===== config.mk =====
export PLATFORM = asap7
export DESIGN_NAME = br_table_walker
export DESIGN_NICKNAME = d
export VERILOG_FILES = /design/src/rtl/br_table_walker_pkg.sv /design/src/rtl/br_table_walker_leb128_u32_dec.sv /design/src/rtl/br_table_walker.sv
export SDC_FILE = /design/constraint.sdc
export NUM_CORES = 1
export LEC_CHECK = 0
export BUFFER_PORTS_ARGS = -buffer_cell BUFx2_ASAP7_75t_R
export CELL_PAD_IN_SITES_DETAIL_PLACEMENT = 0
export CELL_PAD_IN_SITES_GLOBAL_PLACEMENT = 1
export CORE_ASPECT_RATIO = 1.1
export CORE_MARGIN = 1
export CORE_UTILIZATION = 35
export CORNER = BC
export CTS_CLUSTER_SIZE = 24
export DETAILED_ROUTE_END_ITERATION = 8
export PLACE_DENSITY_LB_ADDON = 0.1
export SLEW_MARGIN = 20
export SYNTH_ARGS = -nofsm -noshare
export SYNTH_HDL_FRONTEND = slang
export SYNTH_SLANG_ARGS = --single-unit

===== constraint.sdc =====
# times in ps, capacitances in fF
create_clock -name i_clk -period 400 [get_ports i_clk]
set_input_delay 40 -clock i_clk [delete_from_list [all_inputs] [get_ports i_clk]]
set_output_delay 40 -clock i_clk [all_outputs]
set_load 0.5 [all_outputs]

===== src/rtl/br_table_walker_pkg.sv =====
// Shared definitions for the br_table label walker: FSM encodings, error codes
// and the byte-lane helper used by the LEB128 decoder.
package br_table_walker_pkg;

  localparam logic [1:0] BRT_IDLE  = 2'd0;
  localparam logic [1:0] BRT_COUNT = 2'd1;
  localparam logic [1:0] BRT_ENTRY = 2'd2;

  typedef enum logic [1:0] {
    ERR_NONE  = 2'd0,
    ERR_MEM   = 2'd1,
    ERR_LEB   = 2'd2,
    ERR_COUNT = 2'd3
  } brt_err_e;

  localparam int LEB_WINDOW_BITS = 40;

  // Byte 0 of the window sits in the most-significant lane.
  function automatic logic [7:0] leb_byte(input logic [39:0] win, input int idx);
    return win[39-8*idx -: 8];
  endfunction

endpackage


===== src/rtl/br_table_walker_leb128_u32_dec.sv =====
// Combinational unsigned LEB128 decoder for a 32-bit immediate held in a
// 5-byte window; reports the encoded length and whether the encoding is malformed.
module leb128_u32_dec
  import br_table_walker_pkg::*;
(
  input  logic [39:0] i_window,
  output logic [31:0] o_value,
  output logic [2:0]  o_len,
  output logic        o_malformed
);

  logic [7:0] w_byte;
  logic       w_stop;

  // After the loop w_byte holds byte 4, which carries the overflow checks.
  always_comb begin
    o_value     = '0;
    o_len       = 3'd5;
    o_malformed = 1'b0;
    w_stop      = 1'b0;
    w_byte      = '0;
    for (int i = 0; i < 5; i++) begin
      w_byte = leb_byte(i_window, i);
      if (!w_stop) begin
        o_value = o_value | ({25'd0, w_byte[6:0]} << (7 * i));
        if (!w_byte[7]) begin
          o_len  = 3'(i + 1);
          w_stop = 1'b1;
        end
      end
    end
    if (!w_stop) begin
      o_malformed = 1'b1;
    end else if (o_len == 3'd5 && w_byte[6:4] != 3'd0) begin
      o_malformed = 1'b1;
    end
  end

endmodule


===== src/rtl/br_table_walker.sv =====
// br_table helper: walks the LEB128 label vector in genrom and returns the
// selected relative depth, consuming one LEB128 per cycle while it owns the ROM port.
module br_table_walker
  import br_table_walker_pkg::*;
#(
  parameter int MEM_DEPTH   = 6,
  parameter int MEM_EXTRA   = 4,
  parameter int MAX_TARGETS = 1024
) (
  input  logic                          i_clk,
  input  logic                          i_reset,
  input  logic                          i_start,
  input  logic [MEM_DEPTH:0]            i_pc,
  input  logic [31:0]                   i_index,
  output logic [MEM_DEPTH:0]            o_mem_addr,
  output logic [MEM_EXTRA-1:0]          o_mem_extra,
  input  logic [(2**MEM_EXTRA)*8-1:0]   i_mem_data,
  input  logic                          i_mem_error,
  output logic                          o_busy,
  output logic                          o_done,
  output logic [31:0]                   o_depth,
  output logic                          o_err,
  output logic [1:0]                    o_err_code
);

  localparam int AW = MEM_DEPTH + 1;
  localparam int DW = (2**MEM_EXTRA) * 8;

  logic [1:0]    r_state;
  logic [AW-1:0] r_cur_addr;
  logic [31:0]   r_index;
  logic [31:0]   r_sel;
  logic [31:0]   r_k;
  logic [31:0]   r_depth;
  logic          r_done;
  logic          r_err;
  logic [1:0]    r_err_code;

  logic [LEB_WINDOW_BITS-1:0] w_window;
  logic [31:0]   w_value;
  logic [2:0]    w_len;
  logic          w_malformed;
  logic [AW-1:0] w_next_addr;
  logic          w_fail;
  logic [1:0]    w_fail_code;
  logic          w_unused_lanes;

  assign w_window       = i_mem_data[DW-1 -: LEB_WINDOW_BITS];
  assign w_unused_lanes = ^i_mem_data[DW-LEB_WINDOW_BITS-1:0];

  leb128_u32_dec u_dec (
    .i_window    (w_window),
    .o_value     (w_value),
    .o_len       (w_len),
    .o_malformed (w_malformed)
  );

  // The next fetch address is formed from the current decode so a new LEB128
  // is ready every cycle; wraparound is left to genrom's bounds check.
  assign w_next_addr = r_cur_addr + AW'(w_len);
  assign o_mem_addr  = (r_state == BRT_IDLE) ? i_pc : w_next_addr;
  assign o_mem_extra = MEM_EXTRA'(4);

  always_comb begin
    w_fail      = 1'b0;
    w_fail_code = ERR_NONE;
    if (i_mem_error) begin
      w_fail      = 1'b1;
      w_fail_code = ERR_MEM;
    end else if (w_malformed) begin
      w_fail      = 1'b1;
      w_fail_code = ERR_LEB;
    end else if (r_state == BRT_COUNT && w_value > 32'(MAX_TARGETS)) begin
      w_fail      = 1'b1;
      w_fail_code = ERR_COUNT;
    end
  end

  always_ff @(posedge i_clk) begin
    if (i_reset) begin
      r_state    <= BRT_IDLE;
      r_cur_addr <= '0;
      r_index    <= '0;
      r_sel      <= '0;
      r_k        <= '0;
      r_depth    <= '0;
      r_done     <= 1'b0;
      r_err      <= 1'b0;
      r_err_code <= ERR_NONE;
    end else begin
      r_done <= 1'b0;
      r_err  <= 1'b0;
      case (r_state)
        BRT_IDLE: begin
          if (i_start) begin
            r_cur_addr <= i_pc;
            r_index    <= i_index;
            r_err_code <= ERR_NONE;
            r_state    <= BRT_COUNT;
          end
        end
        BRT_COUNT: begin
          if (w_fail) begin
            r_err      <= 1'b1;
            r_err_code <= w_fail_code;
            r_state    <= BRT_IDLE;
          end else begin
            // An out-of-range index selects the default entry, stored after the count entries.
            r_sel      <= (r_index < w_value) ? r_index : w_value;
            r_k        <= '0;
            r_cur_addr <= w_next_addr;
            r_state    <= BRT_ENTRY;
          end
        end
        BRT_ENTRY: begin
          if (w_fail) begin
            r_err      <= 1'b1;
            r_err_code <= w_fail_code;
            r_state    <= BRT_IDLE;
          end else if (r_k == r_sel) begin
            r_depth <= w_value;
            r_done  <= 1'b1;
            r_state <= BRT_IDLE;
          end else begin
            r_k        <= r_k + 32'd1;
            r_cur_addr <= w_next_addr;
          end
        end
        default: r_state <= BRT_IDLE;
      endcase
    end
  end

  assign o_busy     = (r_state != BRT_IDLE);
  assign o_done     = r_done;
  assign o_err      = r_err;
  assign o_depth    = r_depth;
  assign o_err_code = r_err_code;

endmodule


# --- Word level (Yosys, flattened, before mapping) ---
# Cells that the tools add are included.
totals:
  ff_bits: 141
  input_bits: 171
op_classes:
  n_eq_ne: 10
  add_sub_neg: 2
  reduce_logical: 18
  muxes: 51
  n_bitwise: 7
  n_lt_le_gt_ge: 2
ops:
  columns: ["op", "n"]
  rows:
  - ["two-way mux 32 bit", 7]
  - ["case mux 32 bit (2 select lines)", 1]
  - ["two-way mux 7 bit", 5]
  - ["adder 32 x 1 -> 32 bit, second input constant", 1]
  - ["equality test 32 bit", 1]
  - ["> comparator 32 x 11 -> 1 bit, second input constant", 1]
  - ["< comparator 32 bit", 1]
  - ["OR 32 x 21 -> 32 bit", 1]
  - ["OR 32 x 28 -> 32 bit", 1]
  - ["OR 32 bit", 1]
  - ["two-way mux 3 bit", 9]
  - ["case mux 7 bit (3 select lines)", 1]
  - ["two-way mux 2 bit", 9]
  - ["two-way mux 1 bit", 16]
  - ["two-way mux 14 bit", 1]
  - ["OR 7 x 14 -> 14 bit", 1]
  - ["inequality test 2 bit, second input constant", 4]
  - ["adder 7 x 3 -> 7 bit", 1]
  - ["case mux 2 bit (3 select lines)", 1]
  - ["AND reduction 2 bit", 3]
  - ["AND reduction 3 bit", 2]
  - ["nonzero test 2 bit", 3]
  - ["nonzero test 3 bit", 2]
  - ["AND reduction 5 bit", 1]
  - ["12 further kinds", 16]

# --- Logic depth before layout (Yosys ltp) ---
# Gate-level depths: netlist of run 1.
depth:
  depth_word: 17
  mapped_depth: 11
  ltp_nobuf: 10

# --- Cells and area by module ---
# From an unflattened synthesis of run 1, not the netlist that was laid out.
hier_totals:
  hier_cells: 844
  hier_area_um2: 109.321
by_module_without_submodules:
  columns: ["mod", "cells_per_inst", "instances", "seq_area_each_um2", "area_each_um2"]
  rows:
  - ["br_table_walker", 801, 1, 41.116, 105.326]
  - ["leb128_u32_dec", 43, 1, 0.000, 3.995]

# --- Worst setup path after synthesis of run 1 ---
# Ideal clock, no wire load.
synth_timing:
  kind: "register to register"
  startpoint: "reg r_k[3]"
  endpoint: "reg r_k[24]"
  path_stages_with_launch: 10
  setup_slack_ps: 94.0
  arrival_ps: 290.8
  period_less_slack_ps: 306.0
  required_ps: 384.8
  setup_time_ps: 15.2
  n_path_buf: 1
  cell_sequence: "DFFHQNx1 > OR5x1 > OR3x1 > OR4x1 > OR4x1 > OR2x2 > OR3x2 > BUFx3 > OAI21x1 > OA211x2"
synth_via:
  elab_chain_cells: 4
  word_cells_on_any_way: 7
  classes_between: "add/sub: 1; eq/ne: 2; mux: 3; reduce/logical: 1"
synth_rtl:
  columns: ["element", "line_no", "rtl"]
  rows:
  - ["from (decl)", "br_table_walker.sv:33", "logic [31:0] r_k;"]
  - ["from (signal assigned)", "br_table_walker.sv:125", "r_k <= r_k + 32'd1;"]
  - ["adder 32 x 1 -> 32 bit", "br_table_walker.sv:125", null]
  - ["two-way mux 32 bit", "br_table_walker.sv:120", "end else if (r_k == r_sel) begin"]
  - ["two-way mux 32 bit", "br_table_walker.sv:116", "if (w_fail) begin"]
  - ["case mux 32 bit (2 select lines)", "br_table_walker.sv:93", "case (r_state)"]
# Several ways; a longest one is shown, not always the timed one. The select of a mux whose other input is x is not followed.
# A chain may end at the register's enable or synchronous reset.

# --- Worst setup path after layout of run 1 ---
layout_timing:
  startpoint: "reg r_cur_addr[0]"
  endpoint: "out o_mem_addr[6]"
layout_via:
  elab_chain_cells: 2
layout_rtl:
  columns: ["element", "line_no", "rtl"]
  rows:
  - ["from (decl)", "br_table_walker.sv:30", "logic [AW-1:0] r_cur_addr;"]
  - ["from (signal assigned)", "br_table_walker.sv:96", "r_cur_addr <= i_pc;"]
  - ["from (signal assigned)", "br_table_walker.sv:111", "r_cur_addr <= w_next_addr;"]
  - ["from (signal assigned)", "br_table_walker.sv:126", "r_cur_addr <= w_next_addr;"]
  - ["adder 7 x 3 -> 7 bit", "br_table_walker.sv:60", "assign w_next_addr = r_cur_addr + AW'(w_len);"]
  - ["two-way mux 7 bit", "br_table_walker.sv:61", "assign o_mem_addr = (r_state == BRT_IDLE) ? i_pc : w_next_addr;"]
  - ["to (decl)", "br_table_walker.sv:15", "output logic [MEM_DEPTH:0] o_mem_addr,"]
# No other way between the ends.

==> run_results.csv, run 1 <==
group,metric,value,unit
clocking,post_cts_resized,0,
sta,clock_skew,3.91,ps
critical_path,crit_required,360,ps
floorplanning,die_w,19.3,um
clocking,clock-root-buffer,"BUFx4",
run_status,status,"finished, final reports clean",
sta,rsz0062_at_grt,"no",
global_route,grt_max_degree,54,
critical_path,crit_arrival,301,ps
drt,ant_nets,0,
power,power.density,10600,nW/um^2
sta,min_period_over_period,85.1,%
clocking,insertion_delay,63,ps
worst_hold_path,hp-class,"primary input to register",
placement,dp_cells,1132,
critical_path,worstSetupPathType,"register to output port",
floorplanning,num_io_pins,219,
global_route,grt-busiest-layer,"M2",
cells_and_area,area_delta_synth_final,17.1,%
cells_and_area,stdcell_count,1205,
cells_and_area,fin_nets,1225,
global_route,m2_usage,17.7,%
drt,wl_per_cell,2.25,um
power,finalPower,1.43,mW
sta,fmax,2940,MHz
drt,drc_errors,0,
power,p_leak,89.2,nW
global_route,m4_usage,2.50,%
placement,io_buffers,126,
sta,slew_violations,0,
drt,vias,8542,
clocking,clkSinkCount,141,
global_route,grt_pass1_wl,4.17,mm
global_route,gr-usage-m3,17.4,%
global_route,grtUsageTotal,8.26,%
synth,avgSynthCellArea,0.128,um^2
floorplanning,die_y,21.1,um
placement,pre_cts_ws,65.9,ps
critical_path,crit_start,"r_cur_addr[0]",
job,max_cap_violations,0,
synth,synth_top_flop_cell,"DFFHQNx1",
sta,tns,0,ps
cells_and_area,drive_gt1_share,42.8,%
floorplanning,core_area,327,um^2
critical_path,worstPathMaxFanout,5,
clocking,cts_tree,"done",
synth,synthArstFlopShare,0,%
drt,drtPass1Iterations,4,
clocking,cts.htree.levels,4,
sta,setup_violations,0,
floorplanning,die_area,407,um^2
drt,finalWirelength,2.71,mm
placement,dp_hpwl,2.01,mm
synth,synth_seq_cells,141,
sta,hold_slack,4.43,ps
critical_path,timing.rr.start,"r_k[3]",
critical_path,endpoint_kind,"output port",
clocking,cts_buffers,17,
clocking,path_clk_slew,11,ps
drt,avgViaCountPerCell,7.09,
worst_hold_path,min-delay-start,"i_mem_data[116]",
sta,slew_headroom,66.9,%
synth,syn_inst,906,
synth,synthDistinctLibCells,36,
sta,tightest_slew,106,ps
clocking,clockBufferDepth,2,
synth,yosys_warnings,1,
cells_and_area,final_common_cell,"BUFx2",
placement,post_dp_cell_area,126,um^2
floorplanning,start_util,35.4,%
floorplanning,rows,70,
cells_and_area,fin_util,41.4,%
global_route,grt_pass1_vias,8095,
sta,period_needed,341,ps
cells_and_area,n_antenna_cell,0,
synth,syn_area,116,um^2
sta,layout_setup_ws,59.5,ps
global_route,grt-ovfl-total,0,
synth,ys_seq_area_share,35.6,%
power,irDropWorstVdd,0.00340,V
drt,drtIter0Drc,212,
placement,place_congestion,0.546,
sta,hold_viol_final,0,
critical_path,worst_setup_path_start_kind,"register",
cells_and_area,final_cell_mix,"BUFx2 (167), DFFHQNx1 (141), INVx1 (91), OA211x2 (89), NAND2x1 (73)",
cells_and_area,design_area,135,um^2
==> worst paths after layout <==
| path | to | slack [ps] | cells past startpoint |
|---|---|---|---|
| max | o_mem_addr[6] | 59 | 8 |
| max reg2reg | r_k[29] | 71 | 8 |
| min | o_depth[11] | 4 | 3 |
| min reg2reg | r_sel[19] | 39 | 1 |
==> Yosys cell counts (4+ instances only) <==
library cell	number	area, um^2
DFFHQNx1	141	41.1
INVx1	91	3.98
OA211x2	89	10.4
NAND2x1	73	6.39
NOR2x1	56	4.90
BUFx2	51	3.72
AO21x1	47	4.11
OR3x1	41	3.59
AND3x1	39	3.41
XOR2x2	37	5.93
XNOR2x2	33	5.29
AND2x2	31	2.71
OR2x2	26	2.27
OR4x1	25	2.55
AND4x1	21	2.14
OAI21x1	19	2.22
OA21x2	16	1.63
AND5x1	7	0.816
AO32x1	7	0.816
AOI21x1	7	0.816
OAI22x1	7	1.02
MAJx2	6	0.787
AOI211x1	5	0.875
OR5x1	5	0.583
AO221x1	4	0.583
AO22x1	4	0.525
NOR3x1	4	0.642
==> state kept, by name (all words and copies together), names as in the netlist <==
signal / cells
o_depth: 32
o_done: 1
o_err: 1
o_err_code: 2
r_cur_addr: 7
r_index: 32
r_k: 32
r_sel: 32
r_state: 2
==> worst max-delay path, stage by stage, from the launching register on <==
cell      delay (ps)
DFFHQNx1          46
AO21x1            23
FAx1              21
FAx1              37
OR3x1             39
NOR2x1            12
XNOR2x2           28
AO21x1            15
BUFx2             13
==> layout make-up <==
type	instances	area, um^2
Clock buffer	28	5.88
Clock inverter	4	0.321
Fill cell	1679	191
Inverter	91	3.98
Multi-Input combinational cell	618	66.4
Sequential cell	141	41.1
Tap cell	140	4.08
Tie cell	4	0.175
Timing Repair Buffer	179	13.4
==> cell families after synthesis <==
kind of cell / synth area share, %
AO/OA/AOI/OAI: 20.6
XOR/XNOR: 9.71
adder cells (fa/ha/maj): 1.03
buffers and inverters: 6.89
flip-flops: 35.6
other: 0.0757
AND/OR/NAND/NOR: 26.1
==> metal layers <==
layer	part of all wire, %	wire length [um]
M7	0	0
M6	0	0
M5	3.4	93
M4	5.5	149
M3	51	1370
M2	40	1100
==> where the power goes <==
group	internal (mW)	switching (mW)	total, mW
logic	0.115	0.106	0.221
clock network	0.415	0.224	0.639
registers	0.554	0.0198	0.574
total	1.08	0.350	1.43
==> timing repair <==
action                    in CTS  in global routing
hold endpoints to repair      40                  1
hold buffers                  40                  1
setup buffers                  0                  0
Power figures use the tool's default switching activity.
==> run 2, diff against run 1 <==
--- a/config.mk
+++ b/config.mk
@@ -18,4 +18,6 @@
 export SLEW_MARGIN = 20
 export SYNTH_ARGS = -nofsm -noshare
 export SYNTH_HDL_FRONTEND = slang
+export SYNTH_HIERARCHICAL = 1
+export SYNTH_MINIMUM_KEEP_SIZE = 0
 export SYNTH_SLANG_ARGS = --single-unit
==> run_results.csv, run 2 <==
group,metric,value,unit
power,p_leak,82.4,nW
global_route,grt-ovfl-total,0,
floorplanning,num_io_pins,219,
drt,finalWirelength,2.54,mm
clocking,cts_tree,"done",
global_route,grt_max_degree,55,
global_route,m2_usage,18.4,%
drt,m2_length,1.10,mm
critical_path,worst_setup_path_start_kind,"register",
placement,pre_cts_ws,28.8,ps
sta,clock_skew,5.56,ps
clocking,path_clk_slew,12,ps
synth,syn_area,109,um^2
synth,ys_seq_area_share,37.6,%
global_route,grt-busiest-layer,"M2",
placement,io_buffers,126,
critical_path,worstPathMaxFanout,4,
sta,slew_violations,0,
placement,place_congestion,0.538,
synth,synth_seq_cells,141,
synth,synthArstFlopShare,0,%
floorplanning,start_util,35.5,%
drt,avgViaCountPerCell,7.01,
run_status,status,"finished, final reports clean",
cells_and_area,final_common_cell,"BUFx2",
sta,hold_viol_final,0,
job,max_cap_violations,0,
floorplanning,core_area,308,um^2
synth,synthDistinctLibCells,43,
global_route,grtUsageTotal,7.97,%
drt,wl_per_cell,2.24,um
floorplanning,die_w,18.9,um
critical_path,worstSetupPathType,"register to output port",
global_route,grt_pass1_wl,3.91,mm
sta,setup_violations,0,
synth,netlist_top_cells_count,"DFFHQNx1 (141), INVx1 (96), NAND2x1 (73), OA211x2 (73), BUFx2 (50)",
power,power.density,10600,nW/um^2
synth,synth_top_cell_by_area,"DFFHQNx1",
sta,hold_slack,3.23,ps
drt,ant_nets,0,
critical_path,endpoint_kind,"output port",
clocking,post_cts_resized,0,
synth,syn_inst,844,
clocking,insertion_delay,64,ps
power,irDropWorstVdd,0.00299,V
clocking,cts.htree.levels,4,
sta,min_period_over_period,81.1,%
clocking,clock-root-buffer,"BUFx4",
cells_and_area,final_cell_mix,"BUFx2 (163), DFFHQNx1 (141), INVx1 (96), OA211x2 (73), NAND2x1 (73)",
synth,ys_top_cells_by_area,"DFFHQNx1 (38%), OA211x2 (7.8%), NAND2x1 (5.8%)",
floorplanning,die_y,20.5,um
cells_and_area,fill_cells,1595,
clocking,clkSinkCount,141,
sta,tns,0,ps
sta,rsz0062_at_grt,"no",
placement,dp_hpwl,1.89,mm
power,finalPower,1.35,mW
global_route,grt_pass1_vias,7474,
drt,wl_m4,146,um
global_route,m4_usage,2.52,%
sta,slew_headroom,51.6,%
critical_path,crit_required,360,ps
cells_and_area,design_area,128,um^2
drt,wl_m3,1.21,mm
drt,drc_errors,0,
clocking,cts_buffers,17,
cells_and_area,area_delta_synth_final,16.6,%
drt,drtIter0Drc,163,
synth,synth_top_flop_cell,"DFFHQNx1",
global_route,gr-usage-m3,15.6,%
drt,vias,7934,
cells_and_area,n_antenna_cell,0,
synth,synth_top_cell_area_share,37.6,%
worst_hold_path,hp-class,"primary input to register",
critical_path,crit_arrival,284,ps
sta,layout_setup_ws,75.8,ps
sta,fmax,3080,MHz
floorplanning,rows,68,
sta,tightest_slew,155,ps
placement,post_dp_cell_area,119,um^2
clocking,clockBufferDepth,2,
cells_and_area,fin_nets,1157,
synth,avgSynthCellArea,0.130,um^2
synth,synth_most_common_cell,"DFFHQNx1",
sta,period_needed,324,ps
floorplanning,die_area,387,um^2
drt,drtPass1Iterations,4,
cells_and_area,drive_gt1_share,43.0,%
synth,yosys_warnings,33,
==> run 2: cell types whose count changed after synthesis, sizes merged, moves of 5 or more <==
cell | previous run | this run
INV | 91 | 96
AO22 | 4 | 19
OR3 | 42 | 25
XNOR2 | 33 | 7
AOI21 | 7 | 14
OA211 | 89 | 73
OA22 | 3 | 8
AND3 | 40 | 34
AND4 | 21 | 4
AO21 | 47 | 41
OA21 | 16 | 31
NOR2 | 56 | 42
==> run 2: critical path: stages (launching register included) <==
cell and delay (ps):
DFFHQNx1 48, NOR2x1 19, FAx1 16, INVx1 12
FAx1 26, OR3x1 33, NOR2x1 11, XNOR2x2 27
AO21x1 15, BUFx2 13
==> run 2: worst paths after layout <==
kind,startpoint,to,slack [ps],cells past startpoint
setup / recovery,r_cur_addr[0],o_mem_addr[6],76,9
setup reg to reg,r_k[15],o_depth[24],79,8
hold reg to reg,r_sel[27],r_sel[27],37,1
hold / removal,i_mem_data[121],o_depth[1],3,2
==> run 2: routing by layer <==
| layer | vias up | part of all wire (%) |
|---|---|---|
| M1 | 3192 | - |
| M2 | 4334 | 43 |
| M3 | 325 | 48 |
| M4 | 83 | 5.8 |
| M5 | 0 | 3.2 |
| M6 | 0 | 0 |
| M7 | - | 0 |
==> run 2: cells by family after synthesis <==
logic type / count (synthesis) / share of synthesized area [%]
fa+ha+maj: 4 / 0.613
buf+inv: 150 / 7.82
xor+xnor: 41 / 6.01
simple gates: 270 / 22.7
other cells: 2 / 0.0800
compound gates: 236 / 25.2
flops: 141 / 37.6
==> run 2: per-stage QoR <==
step	util, %	std cells
after floorplan	-	846
after global placement	38.7	1065
after detailed placement	38.7	1065
after CTS	41.3	1130
after global routing	41.4	1132
final	41.4	1132
==> run 2: final cells by class <==
class / instances / area, um^2 / area share [%]
clock buffer: 26 / 5.16 / 4.05
clock inverter: 5 / 0.467 / 0.366
inverter: 96 / 4.20 / 3.29
multi-input combinational: 551 / 59.6 / 46.7
sequential: 141 / 41.1 / 32.2
tap: 136 / 3.97 / 3.11
tie: 4 / 0.175 / 0.137
timing repair buffer: 173 / 12.8 / 10.1
==> run 2: repair_timing <==
action                                 in CTS  in global routing
setup buffers                               0                  0
endpoints found under the hold margin      36                  2
hold buffers                               34                  2
setup endpoints to repair                   0                  0
==> run 2: report_power, final <==
part           switching, mW  total (mW)  internal [mW]
Clock                  0.226       0.591          0.365
Sequential            0.0165       0.566          0.550
Combinational         0.0874       0.191          0.104
==> run 3, diff against run 2 <==
==> constraint.sdc (replaced) <==
# times in ps, capacitances in fF
create_clock -name i_clk -period 290 [get_ports i_clk]
set_input_delay 29 -clock i_clk [delete_from_list [all_inputs] [get_ports i_clk]]
set_output_delay 29 -clock i_clk [all_outputs]
set_load 0.5 [all_outputs]
==> run_results.csv, run 3 (synthesis results as in run 2) <==
group,metric,value,unit
sta,clock_skew,5.64,ps
cells_and_area,final_cell_mix,"BUFx2 (209), DFFHQNx1 (140), INVx1 (95), OA211x2 (73), NAND2x1 (72)",
worst_hold_path,min-delay-start,"i_mem_data[120]",
placement,post_dp_cell_area,126,um^2
drt,wl_m3,1.21,mm
floorplanning,rows,68,
cells_and_area,n_antenna_cell,0,
cells_and_area,fill_cells,1664,
clocking,insertion_delay,65,ps
critical_path,worstPathMaxFanout,3,
worst_hold_path,hp-class,"primary input to register",
clocking,clkSinkCount,141,
clocking,cts.htree.levels,4,
global_route,grtUsageTotal,8.17,%
placement,place_congestion,0.543,
sta,fmax,3430,MHz
sta,setup_violations,1,
sta,min_period_over_period,100,%
power,p_comb_share,16.0,%
sta,period_needed,291,ps
critical_path,ff2ff_setup_slack,9,ps
floorplanning,core_area,308,um^2
sta,hold_viol_final,0,
sta,tightest_slew,115,ps
run_status,violations,"negative setup slack",
worst_hold_path,hold_depth,3,
cells_and_area,stdcell_count,1248,
critical_path,worst-r2r-cell-count,7,
placement,dp_hpwl,1.95,mm
cells_and_area,seq_area,41.1,um^2
critical_path,timing.rr.start,"r_k[16]",
global_route,grt_pass1_wl,4.03,mm
critical_path,worstSetupPathType,"register to output port",
critical_path,worst_setup_path_start_kind,"register",
drt,m2_length,1.14,mm
critical_path,endpoint_kind,"output port",
job,max_cap_violations,0,
floorplanning,num_io_pins,219,
critical_path,crit_required,261,ps
drt,vias,8348,
cells_and_area,fin_nets,1273,
power,pwr-share-clk,42.2,%
power,sequentialPowerShare,41.7,%
cells_and_area,drive_gt1_share,49.6,%
sta,slew_violations,0,
floorplanning,die_area,387,um^2
power,p_switching,0.465,mW
clocking,clock-root-buffer,"BUFx4",
drt,ant_nets,0,
critical_path,crit_arrival,262,ps
drt,drc_errors,0,
drt,avgViaCountPerCell,6.69,
floorplanning,start_util,35.5,%
global_route,grt_pass1_vias,7850,
power,switching_share,24.9,%
clocking,clockBufferDepth,2,
power,power.density,13500,nW/um^2
cells_and_area,design_area,138,um^2
drt,wl_m4,124,um
drt,drtPass1Iterations,4,
clocking,path_clk_slew,11,ps
power,internal_power,1.40,mW
floorplanning,die_y,20.5,um
cells_and_area,final_common_cell,"BUFx2",
global_route,grt_max_degree,85,
critical_path,r2r-end,"r_k[28]",
drt,wl_per_cell,2.06,um
drt,drtIter0Drc,128,
run_status,status,"finished with violations",
placement,io_buffers,126,
drt,finalWirelength,2.58,mm
global_route,grt-ovfl-total,0,
clocking,cts_tree,"done",
sta,rsz0062_at_grt,"yes",
floorplanning,die_w,18.9,um
power,p_leak,93.7,nW
cells_and_area,multi_input_area,60.1,um^2
cells_and_area,area_delta_synth_final,26.3,%
placement,dp_cells,1125,
sta,slew_headroom,64.1,%
sta,layout_setup_ws,-1.15,ps
worst_hold_path,min_to,"o_depth[0]",
power,irDropWorstVdd,0.00456,V
clocking,cts_buffers,17,
## run 3: changes by cell type in the layout (fill, tap and decap cells not counted), sizes merged
cell / change
BUF: +114
INV: +2
## run 3: worst max path at each step
| stage | slack (ps) | cells after the start | from | endpoint |
|---|---|---|---|---|
| 2_1_floorplan | -2 | 14 | i_mem_data[119] | r_k[21] |
| 5_1_grt | -14 | 9 | r_cur_addr[0] | o_mem_addr[6] |
| 4_1_cts | -6 | 9 | r_cur_addr[0] | o_mem_addr[6] |
| 3_3_place_gp | -17 | 11 | i_mem_data[111] | r_sel[0] |
| 3_5_place_dp | -18 | 11 | i_mem_data[111] | r_sel[0] |
| 6_report | -1 | 9 | r_cur_addr[0] | o_mem_addr[6] |
## run 3: layout make-up
cell class	count	share of cell area, %
inverters	96	3.06
multi-input cells	551	43.5
clock buffers	24	3.48
clock inverters	7	0.412
tie cells	4	0.127
repair buffers	289	16.7
well taps	136	2.87
flip-flops and latches	141	29.8
## run 3: stage by stage
step	utilization (%)	setup TNS, ps	setup slack [ps]	hold slack, ps	power, mW
after floorplan	-	-6.83	-2.28	36.0	1.01
after global placement	40.7	-305	-17.2	37.0	1.07
after detailed placement	40.7	-300	-18.3	36.6	1.07
after CTS	44.4	-6.12	-6.12	0.0386	1.88
after global routing	44.8	-33.1	-14.4	0.282	1.92
final	44.8	-1.15	-1.15	2.72	1.87
## run 3: worst max-delay path, stage by stage, from the launching register on
cell and delay (ps):
DFFHQNx2 47, NOR2x2 12, FAx1 14, INVx1 12, FAx1 18, OR3x1 31
NOR2x1 10, XNOR2x2 27, AO21x1 15, BUFx3 12
## run 3: layer usage
| metal | track usage [%] | share of wire, % | vias up |
|---|---|---|---|
| M2 | 19.3 | 44 | 4535 |
| M4 | 2.39 | 4.8 | 101 |
| M6 | 0 | 0 | 0 |
| M3 | 15.6 | 47 | 286 |
| M5 | 2.61 | 3.7 | 2 |
| M1 | - | - | 3424 |
| M7 | 0 | 0 | - |
## run 3: what timing repair did
action | CTS | global route
gates resized for setup | 3 | 5
pin swaps | 0 | 3
endpoints found under the setup margin | 4 | 4
setup buffers | 1 | 7
hold buffers | 79 | 6
hold endpoints to repair | 51 | 6
## run 3: power by group through the flow
stage,logic [mW],clock network [mW],registers (mW)
2_1_floorplan,0.208,0,0.800
3_3_place_gp,0.271,0,0.803
3_5_place_dp,0.271,0,0.802
4_1_cts,0.296,0.799,0.780
5_1_grt,0.315,0.825,0.780
6_report,0.300,0.788,0.779
